--- config.mk ---
export PLATFORM = ihp-sg13g2
export DESIGN_NAME = seg7_scan_ctrl
export DESIGN_NICKNAME = d
export VERILOG_FILES = /design/src/rtl/seg7_scan_ctrl.sv
export SDC_FILE = /design/constraint.sdc
export NUM_CORES = 1
export LEC_CHECK = 0
export ABC_AREA = 1
export BUFFER_PORTS_ARGS = -buffer_cell sg13g2_buf_4
export CORE_AREA = 22 22 131 145
export DETAILED_ROUTE_END_ITERATION = 10
export DIE_AREA = 0 0 153 167
export HOLD_SLACK_MARGIN = 0.03
export PLACE_DENSITY = 0.71
export SLEW_MARGIN = 5
export SYNTH_ARGS = -nofsm -noshare
export SYNTH_HDL_FRONTEND = slang
export SYNTH_SLANG_ARGS = --single-unit
--- constraint.sdc ---
create_clock -name CLK_100MHz -period 1.57 [get_ports CLK_100MHz]
set_clock_uncertainty 0.05 [all_clocks]
set_input_delay 0.314 -clock CLK_100MHz [delete_from_list [all_inputs] [get_ports CLK_100MHz]]
set_output_delay 0.314 -clock CLK_100MHz [all_outputs]
set_load 0.01 [all_outputs]
--- src/rtl/seg7_scan_ctrl.sv ---
// seg7_scan_ctrl: time-multiplexed driver for a 4-digit common-anode
// 7-segment display. Each digit slot starts with a blanking guard, and new
// values are double-buffered so they only take effect at frame boundaries.
module seg7_scan_ctrl #(
  parameter int CLK_HZ     = 100_000_000,
  parameter int REFRESH_HZ = 1000,
  parameter int BLANK_CYC  = 64
) (
  input  logic        CLK_100MHz,
  input  logic        n_rst,
  input  logic [15:0] data_in,
  input  logic [3:0]  dp_in,
  input  logic [3:0]  dig_en_in,
  input  logic        load,
  output logic        pending,
  output logic        frame_tick,
  output logic [6:0]  SEG,
  output logic [3:0]  AN,
  output logic        DP
);

  // Cycles per digit slot; a frame is four slots.
  localparam int SLOT = CLK_HZ / REFRESH_HZ;
  localparam int CW   = (SLOT > 1) ? $clog2(SLOT) : 1;
  localparam logic [CW-1:0] SLOT_LAST  = CW'(SLOT - 1);
  localparam logic [CW-1:0] BLANK_LAST = CW'(BLANK_CYC - 1);

  typedef enum logic {
    ST_BLANK = 1'b0,
    ST_SHOW  = 1'b1
  } state_e;

  // Scan position and FSM state
  logic [CW-1:0] cnt_q, cnt_d;
  logic [1:0]    idx_q, idx_d;
  state_e        state_q;

  // Double buffer: pending (written by load) and active (what is shown)
  logic [15:0] pend_data_q;
  logic [3:0]  pend_dp_q;
  logic [3:0]  pend_en_q;
  logic        pending_q;
  logic [15:0] act_data_q;
  logic [3:0]  act_dp_q;
  logic [3:0]  act_en_q;

  // Registered pin drivers
  logic [6:0] seg_q;
  logic [3:0] an_q;
  logic       dp_q;
  logic       frame_tick_q;

  // Combinational helpers
  logic       slot_wrap;
  logic       boundary;
  logic [3:0] nibble;
  logic [6:0] seg_dec;
  logic       show_lit;

  assign slot_wrap = (cnt_q == SLOT_LAST);
  assign boundary  = slot_wrap && (idx_q == 2'd3);
  assign show_lit  = (state_q == ST_SHOW) && act_en_q[idx_q];

  // Next slot position: count within the slot, step the digit on wrap
  always_comb begin
    cnt_d = cnt_q + CW'(1);
    idx_d = idx_q;
    if (slot_wrap) begin
      cnt_d = '0;
      idx_d = idx_q + 2'd1;
    end
  end

  // Hex to active-low {g,f,e,d,c,b,a} for the digit currently being scanned
  always_comb begin
    nibble = act_data_q[{idx_q, 2'b00} +: 4];
    unique case (nibble)
      4'h0: seg_dec = 7'h40;
      4'h1: seg_dec = 7'h79;
      4'h2: seg_dec = 7'h24;
      4'h3: seg_dec = 7'h30;
      4'h4: seg_dec = 7'h19;
      4'h5: seg_dec = 7'h12;
      4'h6: seg_dec = 7'h02;
      4'h7: seg_dec = 7'h78;
      4'h8: seg_dec = 7'h00;
      4'h9: seg_dec = 7'h10;
      4'hA: seg_dec = 7'h08;
      4'hB: seg_dec = 7'h03;
      4'hC: seg_dec = 7'h46;
      4'hD: seg_dec = 7'h21;
      4'hE: seg_dec = 7'h06;
      default: seg_dec = 7'h0E;
    endcase
  end

  // Scan FSM with registered outputs; pins follow (idx, cnt) by one cycle
  always_ff @(posedge CLK_100MHz or negedge n_rst) begin
    if (!n_rst) begin
      cnt_q        <= '0;
      idx_q        <= 2'd0;
      state_q      <= ST_BLANK;
      seg_q        <= 7'h7F;
      an_q         <= 4'hF;
      dp_q         <= 1'b1;
      frame_tick_q <= 1'b0;
    end else begin
      cnt_q        <= cnt_d;
      idx_q        <= idx_d;
      frame_tick_q <= boundary;
      if (slot_wrap) begin
        state_q <= ST_BLANK;
      end else if (cnt_q == BLANK_LAST) begin
        state_q <= ST_SHOW;
      end
      // Only one anode can ever be driven: the one selected by idx
      if (show_lit) begin
        an_q  <= ~(4'b0001 << idx_q);
        seg_q <= seg_dec;
        dp_q  <= ~act_dp_q[idx_q];
      end else begin
        an_q  <= 4'hF;
        seg_q <= 7'h7F;
        dp_q  <= 1'b1;
      end
    end
  end

  // Double buffer: last load wins; active copy swaps only at the frame boundary
  always_ff @(posedge CLK_100MHz or negedge n_rst) begin
    if (!n_rst) begin
      pend_data_q <= 16'h0000;
      pend_dp_q   <= 4'h0;
      pend_en_q   <= 4'h0;
      pending_q   <= 1'b0;
      act_data_q  <= 16'h0000;
      act_dp_q    <= 4'h0;
      act_en_q    <= 4'h0;
    end else begin
      // The swap reads the old pending copy, so a load on the boundary
      // cycle lands in pending for the following frame.
      if (boundary && pending_q) begin
        act_data_q <= pend_data_q;
        act_dp_q   <= pend_dp_q;
        act_en_q   <= pend_en_q;
      end
      if (load) begin
        pend_data_q <= data_in;
        pend_dp_q   <= dp_in;
        pend_en_q   <= dig_en_in;
        pending_q   <= 1'b1;
      end else if (boundary) begin
        pending_q <= 1'b0;
      end
    end
  end

  assign pending    = pending_q;
  assign frame_tick = frame_tick_q;
  assign SEG        = seg_q;
  assign AN         = an_q;
  assign DP         = dp_q;

endmodule

* Word level (Yosys, flattened, before mapping)
Memories as Yosys holds them, arrays and structs flattened.
Cells that the tools add are included.
** Storage, ports and cells
- Memory bits (read-only) :: 112
- Bits of input ports :: 27
- Memories kept :: 1
- Register bits after elaboration :: 82
- Output and inout bits :: 14
- Logic and storage cells :: 42
** Memories
- (name not given) :: words 16, bits a word 7, read ports 1, clocked after Yosys merged registers in 0, wr ports 0, line 77 : unique case (nibble)
** Cells by class
- Bitwise gates (word level) :: 2
- Reductions and logical operators :: 5
- $lt $le $gt $ge :: 1
- Shift-type cells :: 2
- Eq/ne operators :: 3
- Multiplexer cells :: 12
- $add $sub $neg :: 2
** Operator list (count)
- adder 17 x 1 -> 17 bit, second input constant :: 1
- == test 17 bit, second input constant :: 1
- == test 17 x 6 -> 1 bit, second input constant :: 1
- 2-to-1 mux 17 bit :: 1
- variable part select 16 x 5 -> 4 bit :: 1
- 2-to-1 mux 1 bit :: 7
- 2-to-1 mux 7 bit :: 1
- binary-select mux 1 bit (select 2 bit) :: 2
- 2-to-1 mux 4 bit :: 1
- NOT 4 bit :: 1
- nonzero test 2 bit :: 2
- left shift 1 x 2 -> 4 bit, first input constant :: 1
- logical AND 1 bit :: 3
- < comparator 2 x 3 -> 1 bit, second input constant :: 1
- adder 2 x 1 -> 2 bit, second input constant :: 1
- == test 2 bit, second input constant :: 1
- NOT 1 bit :: 1

* Logic depth before layout (Yosys ltp)
Gate-level depths: netlist of run 1.
- Depth after elaboration :: 4
- Gate-level depth with buffers :: 10
- Gate-level depth less buffers :: 9

* Worst setup path after synthesis of run 1
No wires, ideal clock.
- Path type :: reg2reg
- Start point :: reg cnt_q[0]
- End point :: reg cnt_q[16]
- Data arrival time :: 1.238 ns
- Path buffers :: 0
- Setup slack :: 0.163 ns
- Cell stages (with the launch flop) :: 10
- Period minus slack after synthesis :: 1.407 ns
- Cell sequence :: dfrbpq_1 > nand2_2 > nor3_2 > nand4_1 > nor3_2 > nand4_1 > nor3_2 > nand2_2 > nand2b_2 > nor2b_2
** Between the ends
- Word-level cells in the longest chain between the ends :: 2
- Elaborated cells on any way between the ends :: 3
- Those cells by class :: add/sub (1); eq/ne (1); mux (1)
** Ends and longest elaborated chain
- start, declared :: line 34 : logic [CW-1:0] cnt_q, cnt_d;
- start signal, assigned :: line 108 : cnt_q <= cnt_d;
- adder 17 x 1 -> 17 bit or == test 17 bit (tied branches) :: line 66, 60
- 2-to-1 mux 17 bit * :: line 68 : if (slot_wrap) begin
- named net cnt_d[16] :: line 34
Mark *: on every way through the listed nets, which the timed path passes. The rest lies on a longest branch.
A chain may end at the register's enable or synchronous reset.

* Worst setup path in the final report of run 1
- Start point :: reg cnt_q[1]
- End point :: reg cnt_q[16]
Same word-level chain as after synthesis.

==> summary.md, run 1 <==
| Metric | Value |
|---|---|
| Status | `finished, violations left` |
| Violated checks | `fanout limit` |
| Peak VDD IR | `7.89 mV` |
| Vias | `2550` |
| Least-Margin Pin Slew | `302 ps` |
| Crit. End Element | `register` |
| Min cycle time layout | `1530 ps` |
| Max-cap violations | `0` |
| H-tree depth | `4` |
| Fin Setup TNS | `0 ps` |
| FP Rows | `32` |
| Worst-path clk slew | `roughly 30 ps` |
| Slowest stage delay, CP | `200 ps` |
| Vias in the first global route | `around 2700` |
| Final setup viols | `0` |
| Synth warnings | `1` |
| Wirelength per Cell | `19.9 um` |
| NumNets Final | `491` |
| Synth Register Bits | `82` |
| Place WS | `around 66 ps` |
| Worst skew pair latency | `330 ps` |
| Worst path required time | `1730 ps` |
| DRC viols | `0` |
| Power density over the cells | `approximately 560 nW/um^2` |
| Register area share after synthesis | `a little under two thirds` |
| RSZ-0062 raised after global routing | `true` |
| Syn_nets | `slightly below 400` |
| DRT Metal2 WL | `roughly 5200 um` |
| Routed Antenna Nets | `0` |
| Largest net degree at the start of global routing | `17` |
| Clock root buffer | `buf_4` |
| TritonRoute pass-1 iters | `4` |
| CTS Buffer Depth | `2` |
| Slew margin rel. | `88.0%` |
| GRT Total Usage | `5.28%` |
| Initial DRC Count | `between 100 and 150` |
| Core ar. | `13100 sq um` |
| Cell Chain, Critical Path | `nand2_2, nor3_2, nand4_1, nor3_2, nand4_1, nor3_2, nand2_2, nand2b_2, nor2b_2` |
| Synth unique cells | `26` |
| DR WL Metal3 | `4100 um` |
| Detailed Route WL | `9490 um` |
| Buffers on Ports | `40` |
| Placed cells | `433` |
| P_leak | `0.388 uW` |
| Ports | `41` |
| CP most frequent cell | `nor3_2` |
| Max-fanout violation count | `1` |
| Inserted Diodes | `0` |
| Fin crit share | `97.6%` |
| Total CTS buffers | `17` |
| Die ar. | `25600 sq um` |
| Most common cell after layout, fill and taps aside | `dfrbpq_1` |
| Critical-path top delay cell | `nor3_2` |
| Final std cells w/o fill | `476` |
| Initial antenna violation count | `0` |
| Synthesized area | `about 6300 sq um` |
| Syn-to-layout area delta | `21.0%` |
| Largest fanout on the critical path | `4` |
| Starting Density | `48.3%` |
| Final HPWL DP | `7280 um` |
| Arrival @ worst endpoint | `1690 ps` |
| CP Launch Type | `register` |
| Crit Path Class | `register to register` |
| Vias per cell | `5.36` |
| CTS Sinks | `around 80` |
| CTS tree | `built` |
| Die H | `167 um` |
| Final Max Slew Viols | `0` |
| GPL Wtd Cong | `0.503` |
| Avg Cell Area, Syn | `17.2 sq um` |
| Hold Crit Class | `input port to register` |
| Layout cell share with drive strength beyond 1 | `15.8%` |
| Final setup margin | `38.0 ps` |
| N_taps | `0` |
| First-pass GRT wire length | `around 15000 um` |
| Grt ovf | `0` |
| Post-Syn Instances | `369` |
| DR WL Metal4 | `approximately 170 um` |
| Fmax | `about 0.65 GHz` |
| Most frequent cells in the layout | `dfrbpq_1, inv_1, nand2_1` |
| Hold Vio Cnt, Final | `0` |
| Die X | `153 um` |
| Overall power | `~4300 uW` |
[final timing paths]
| kind | startpoint | end | slack (ps) | cells after the start |
|---|---|---|---|---|
| setup / recovery | cnt_q[1] | cnt_q[16] | 40 | 9 |
| hold / removal | dig_en_in[0] | pend_en_q[0] | 100 | 3 |
| setup reg to reg | cnt_q[1] | cnt_q[16] | 40 | 9 |
| hold reg to reg | act_dp_q[2] | act_dp_q[2] | 240 | 2 |
| max in group asynchronous | n_rst | DP | 880 | 3 |
| min in group asynchronous | n_rst | cnt_q[11] | 140 | 1 |
[report_power, final]
group	switching [uW]	internal, uW
clock network	533	793
logic	70.6	55.2
registers	6.95	2860
total	611	3710
[timing repair]
action / 4_1_cts / 5_1_grt
hold buffers: 0 / 0
endpoints found under the setup margin: 0 / 23
hold endpoints to repair: 0 / 0
setup buffers: 0 / 12
gates resized for setup: 0 / 4
[flip-flops by register name, summed over array words and instances (netlist names), 7 cells and up]
register     flops
SEG              7
pend_data_q     16
act_data_q      16
cnt_q           17
[critical path: cells and delay by family, from the launching register on]
kind	cells	cell delay, ps
and+or+nand+nor	9	1160
DFF	1	190
[layout make-up]
| cell class | count | area [sq um] |
|---|---|---|
| Multi-Input combinational cell | 212 | 1890 |
| Clock inverter | 14 | 76.2 |
| Fill cell | 679 | 5450 |
| Timing Repair Buffer | 89 | 954 |
| Sequential cell | 82 | 4020 |
| Clock buffer | 17 | 392 |
| Inverter | 62 | 337 |
[Yosys cell counts, drive strengths merged]
library cell / n / share of area [%]
and2: 2 / 0.29
o21ai: 54 / 7.7
xnor2: 4 / 0.92
nand2: 66 / 7.7
a22oi: 8 / 1.4
buf: 13 / 1.6
nor4: 1 / 0.17
nor3: 13 / 2.2
dfrbpq: 82 / 63
nand3b: 1 / 0.20
a21o: 1 / 0.20
a21oi: 9 / 1.3
a221oi: 3 / 0.69
nor2: 26 / 3.0
xor2: 3 / 0.69
nand2b: 2 / 0.37
inv: 62 / 5.3
nor2b: 8 / 1.2
nand4: 2 / 0.34
nand3: 6 / 0.86
and3: 3 / 0.60
[logic make-up (layout without fill, tap and decap cells)]
| group | Yosys count | in the layout | synth area share (%) |
|---|---|---|---|
| and+or+nand+nor | 130 | 130 | 16.9 |
| DFF | 82 | 82 | 63.4 |
| AOI/OAI and AO/OA | 75 | 75 | 11.3 |
| buffers and inverters | 75 | 182 | 6.90 |
| xor gates and xnor gates | 7 | 7 | 1.60 |
[metal layers]
metal / part of all wire (%) / vias up / GRT usage (%)
Metal5: 0.14 / - / 0
Metal2: 55 / 1076 / 13.3
Metal3: 43 / 30 / 8.39
Metal4: 1.8 / 2 / 0
Metal1: - / 1442 / -
[stage by stage]
stage                     cell area, sq um  util, %  hold WS [ps]
after floorplan                       6340        -           208
after global placement                7110     54.2           217
after detailed placement              7110     54.2           225
after CTS                             7580     57.7          77.1
after global routing                  7670     58.5          65.7
final                                 7670     58.5          96.0
Note: power is estimated with default switching activity, not from simulation.
==> run 2, diff against run 1 <==
--- a/config.mk
+++ b/config.mk
@@ -5,11 +5,11 @@
 export SDC_FILE = /design/constraint.sdc
 export NUM_CORES = 1
 export LEC_CHECK = 0
-export ABC_AREA = 1
 export BUFFER_PORTS_ARGS = -buffer_cell sg13g2_buf_4
-export CORE_AREA = 22 22 131 145
+export CAP_MARGIN = 20
+export CORE_AREA = 18 18 128 142
 export DETAILED_ROUTE_END_ITERATION = 10
-export DIE_AREA = 0 0 153 167
+export DIE_AREA = 0 0 146 160
 export HOLD_SLACK_MARGIN = 0.03
 export PLACE_DENSITY = 0.71
 export SLEW_MARGIN = 5
==> run 2 against run 1 <==
Net effect: the run still ends with fanout limit unresolved; die area down 8.6%; sequential cell count did not move; design area decreased by 0.45%; worst hold slack improved by 27 ps; count of clock-buffer cells in the layout did not move; total power grew 0.27%; setup slack improved by 110 ps; register-to-register slack gained 110 ps; combinational power decreased by 6%; critical endpoint is now act_en_q[0].
==> summary.md, run 2 <==
| Metric | Value |
|---|---|
| Final HPWL DP | `6780 um (-6.9%)` |
| Layout cell share with drive strength beyond 1 | `19.1% (+3.4 points)` |
| Violated checks | `fanout limit` |
| NumNets Final | `376 (-23%)` |
| Largest reg by FF count | `cnt_q` |
| Comb pwr share | `2.7% (-0.2 points)` |
| Yosys top cell area share | `62.3% (-1.1 points)` |
| CTS tree | `built` |
| Fin crit share | `90.3% (-7.2 points)` |
| Power density over the cells | `567 nW/um^2 (+0.72%)` |
| Synth Flop Type | `dfrbpq_1` |
| Routed Antenna Nets | `0 (unchanged)` |
| P_leak | `0.400 uW (+3.3%)` |
| Setup Buffers After CTS | `0 (unchanged)` |
| Final setup margin | `152 ps (+114 ps)` |
| Sw frac | `13.9% (-0.22 points)` |
| Crit. End Element | `register` |
| Fmax | `0.705 GHz (+8.0%)` |
| Avg Cell Area, Syn | `24.0 sq um (+39%)` |
| Initial antenna violation count | `0 (unchanged)` |
| CTS Buffer Depth | `2 (unchanged)` |
| Vias per cell | `5.82 (+8.7%)` |
| Final setup viols | `0 (unchanged)` |
| Inserted Diodes | `0 (unchanged)` |
| Hold-fix buffer count after cts | `0 (unchanged)` |
| Min cycle time layout | `1420 ps (-114 ps)` |
| RSZ-0062 raised after global routing | `false` |
| Synth Register Bits | `82 (unchanged)` |
| Die ar. | `23400 sq um (-8.6%)` |
| DRC viols | `0 (unchanged)` |
| Max-cap violations | `0 (unchanged)` |
| TritonRoute pass-1 iters | `4 (unchanged)` |
| Peak VDD IR | `5.73 mV (-27%)` |
| Largest area contributor in the netlist | `dfrbpq_1` |
| Worst path required time | `1730 ps (about the same)` |
| Max-fanout violation count | `1 (unchanged)` |
| Vias | `2102 (-18%)` |
| Worst skew pair latency | `330 ps (about the same)` |
| Max reg flops | `17 (unchanged)` |
| CTS Sinks | `82 (unchanged)` |
| Grt ovf | `0 (unchanged)` |
| GRT Total Usage | `5.74% (+0.46 points)` |
| Starting Density | `48.7% (+0.38 points)` |
| Clock power share | `30.7% (about the same)` |
| Largest fanout on the critical path | `8 (+4)` |
| Worst-path clk slew | `30 ps (about the same)` |
| Wirelength per Cell | `24.6 um (+23%)` |
| Slew margin rel. | `89.0% (+1.0 points)` |
| Die H | `160 um (-4.2%)` |
| Fin Setup TNS | `0 ps (unchanged)` |
| Syn-to-layout area delta | `18.5%` |
| Internal Power | `3730 uW (+0.53%)` |
| Hold Vio Cnt, Final | `0 (unchanged)` |
| Final Max Slew Viols | `0 (unchanged)` |
| Vias in the first global route | `2349 (-12%)` |
| Top-count cell post-synth | `dfrbpq_1` |
| Hold Crit Class | `input port to register` |
| Area contributors post-synth | `dfrbpq_1, mux2_1, mux4_1` |
| Clock root buffer | `buf_4` |
| Place WS | `140 ps (+74.5 ps)` |
| Commonest cells in the netlist | `dfrbpq_1, mux2_1, inv_1` |
| Status | `finished, violations left` |
| CP Launch Type | `register` |
| Most common cell after layout, fill and taps aside | `dfrbpq_1` |
| Synth unique cells | `28 (+7.7%)` |
| Largest net degree at the start of global routing | `17 (unchanged)` |
| Largest registers | `cnt_q x17, act_data_q x16, pend_data_q x16` |
| Total CTS buffers | `17 (unchanged)` |
| Buffers on Ports | `40 (unchanged)` |
| First-pass GRT wire length | `14900 um (-3.5%)` |
| Crit Path Class | `register to register` |
| Synth warnings | `1 (unchanged)` |
| PostCTS Resize Cnt | `0 (unchanged)` |
| Least-Margin Pin Slew | `276 ps (-25.8 ps)` |
| P_sw | `603 uW (-1.3%)` |
| Seq pwr share | `66.5% (about the same)` |
| N_taps | `0 (unchanged)` |
| H-tree depth | `4 (unchanged)` |
| Post-Syn Instances | `269 (-27%)` |
| Arrival @ worst endpoint | `1580 ps (-110 ps)` |
| Ports | `41 (unchanged)` |
| FP Rows | `32 (unchanged)` |
| Synthesized area | `6450 sq um (+1.7%)` |
| Fillers | `676 (-0.44%)` |
| Syn_nets | `296 (-25%)` |
| Util after Layout | `57.7% (-0.77 points)` |
| Most frequent cells in the layout | `dfrbpq_1, mux2_1, buf_4` |
| Detailed Route WL | `8880 um (-6.4%)` |
| Register area share after synthesis | `62.3% (-1.1 points)` |
| Core ar. | `13200 sq um (+0.89%)` |
| GPL Wtd Cong | `0.485 (-3.6%)` |
| Initial DRC Count | `117 (-4.1%)` |
| Die X | `146 um (-4.6%)` |
[run 2: cell types whose count changed in the layout (fill, tap and decap cells not counted), moves of 15 or more]
cell | previous run | this run
o21ai_1 | 54 | 5
nand2_1 | 63 | 8
mux2_1 | 0 | 46
buf_1 | 42 | 27
inv_1 | 76 | 37
nor2_1 | 26 | 10
[run 2: kinds of logic after synthesis]
family                    count (synthesis)  synth area share (%)
DFF                                      82                  62.3
and+or+nand+nor                          62                  9.48
muxes                                    56                  17.7
buffers and inverters                    35                  3.85
AOI/OAI and AO/OA                        18                  3.04
xor gates and xnor gates                 16                  3.60
[run 2: critical path: stages, from the launching register on]
cell	delay, ps
dfrbpq_1	220
nor4_2	200
nand4_1	180
nor4_2	160
buf_8	130
buf_1	160
mux2_1	190
[run 2: final cells by class]
type | instances | area (sq um) | area share, %
flip-flops and latches | 82 | 4020 | 52.6
multi-input cells | 152 | 2180 | 28.6
repair buffers | 73 | 846 | 11.1
clock buffers | 17 | 392 | 5.13
inverters | 23 | 125 | 1.64
clock inverters | 14 | 76.2 | 0.998
[run 2: path summary, 6_finish.rpt]
path | depth (start not counted) | start | slack [ps] | endpoint
setup / recovery | 6 | cnt_q[11] | 150 | act_en_q[0]
hold reg to reg | 1 | cnt_q[3] | 230 | cnt_q[3]
max in group asynchronous | 3 | n_rst | 890 | DP
hold / removal | 2 | data_in[8] | 120 | pend_data_q[8]
setup reg to reg | 6 | cnt_q[11] | 150 | act_en_q[0]
min in group asynchronous | 1 | n_rst | 140 | cnt_q[0]
[run 2: layer usage]
| layer | GRT usage [%] | routed length, um |
|---|---|---|
| Metal5 | 0 | 0 |
| Metal2 | 13.7 | 4750 |
| Metal4 | 0 | 74 |
| Metal3 | 9.70 | 4060 |
[run 2: power groups by stage]
stage               Clock, uW  Combinational [uW]  Sequential (uW)
detailed placement          0                 120             2910
global route             1450                 130             2890
CTS                      1370                 120             2880
floorplan                   0                46.2             2900
finish                   1330                 118             2880
global placement            0                 118             2910
[run 2: metrics by stage]
step	std cells	total power, uW	hold WS [ps]	instance area [sq um]
6_report	361	4330	123	7640
5_1_grt	361	4470	77.5	7640
4_1_cts	361	4370	103	7640
3_5_place_dp	330	3030	224	7170
3_3_place_gp	330	3030	219	7170
2_1_floorplan	269	2950	209	6450
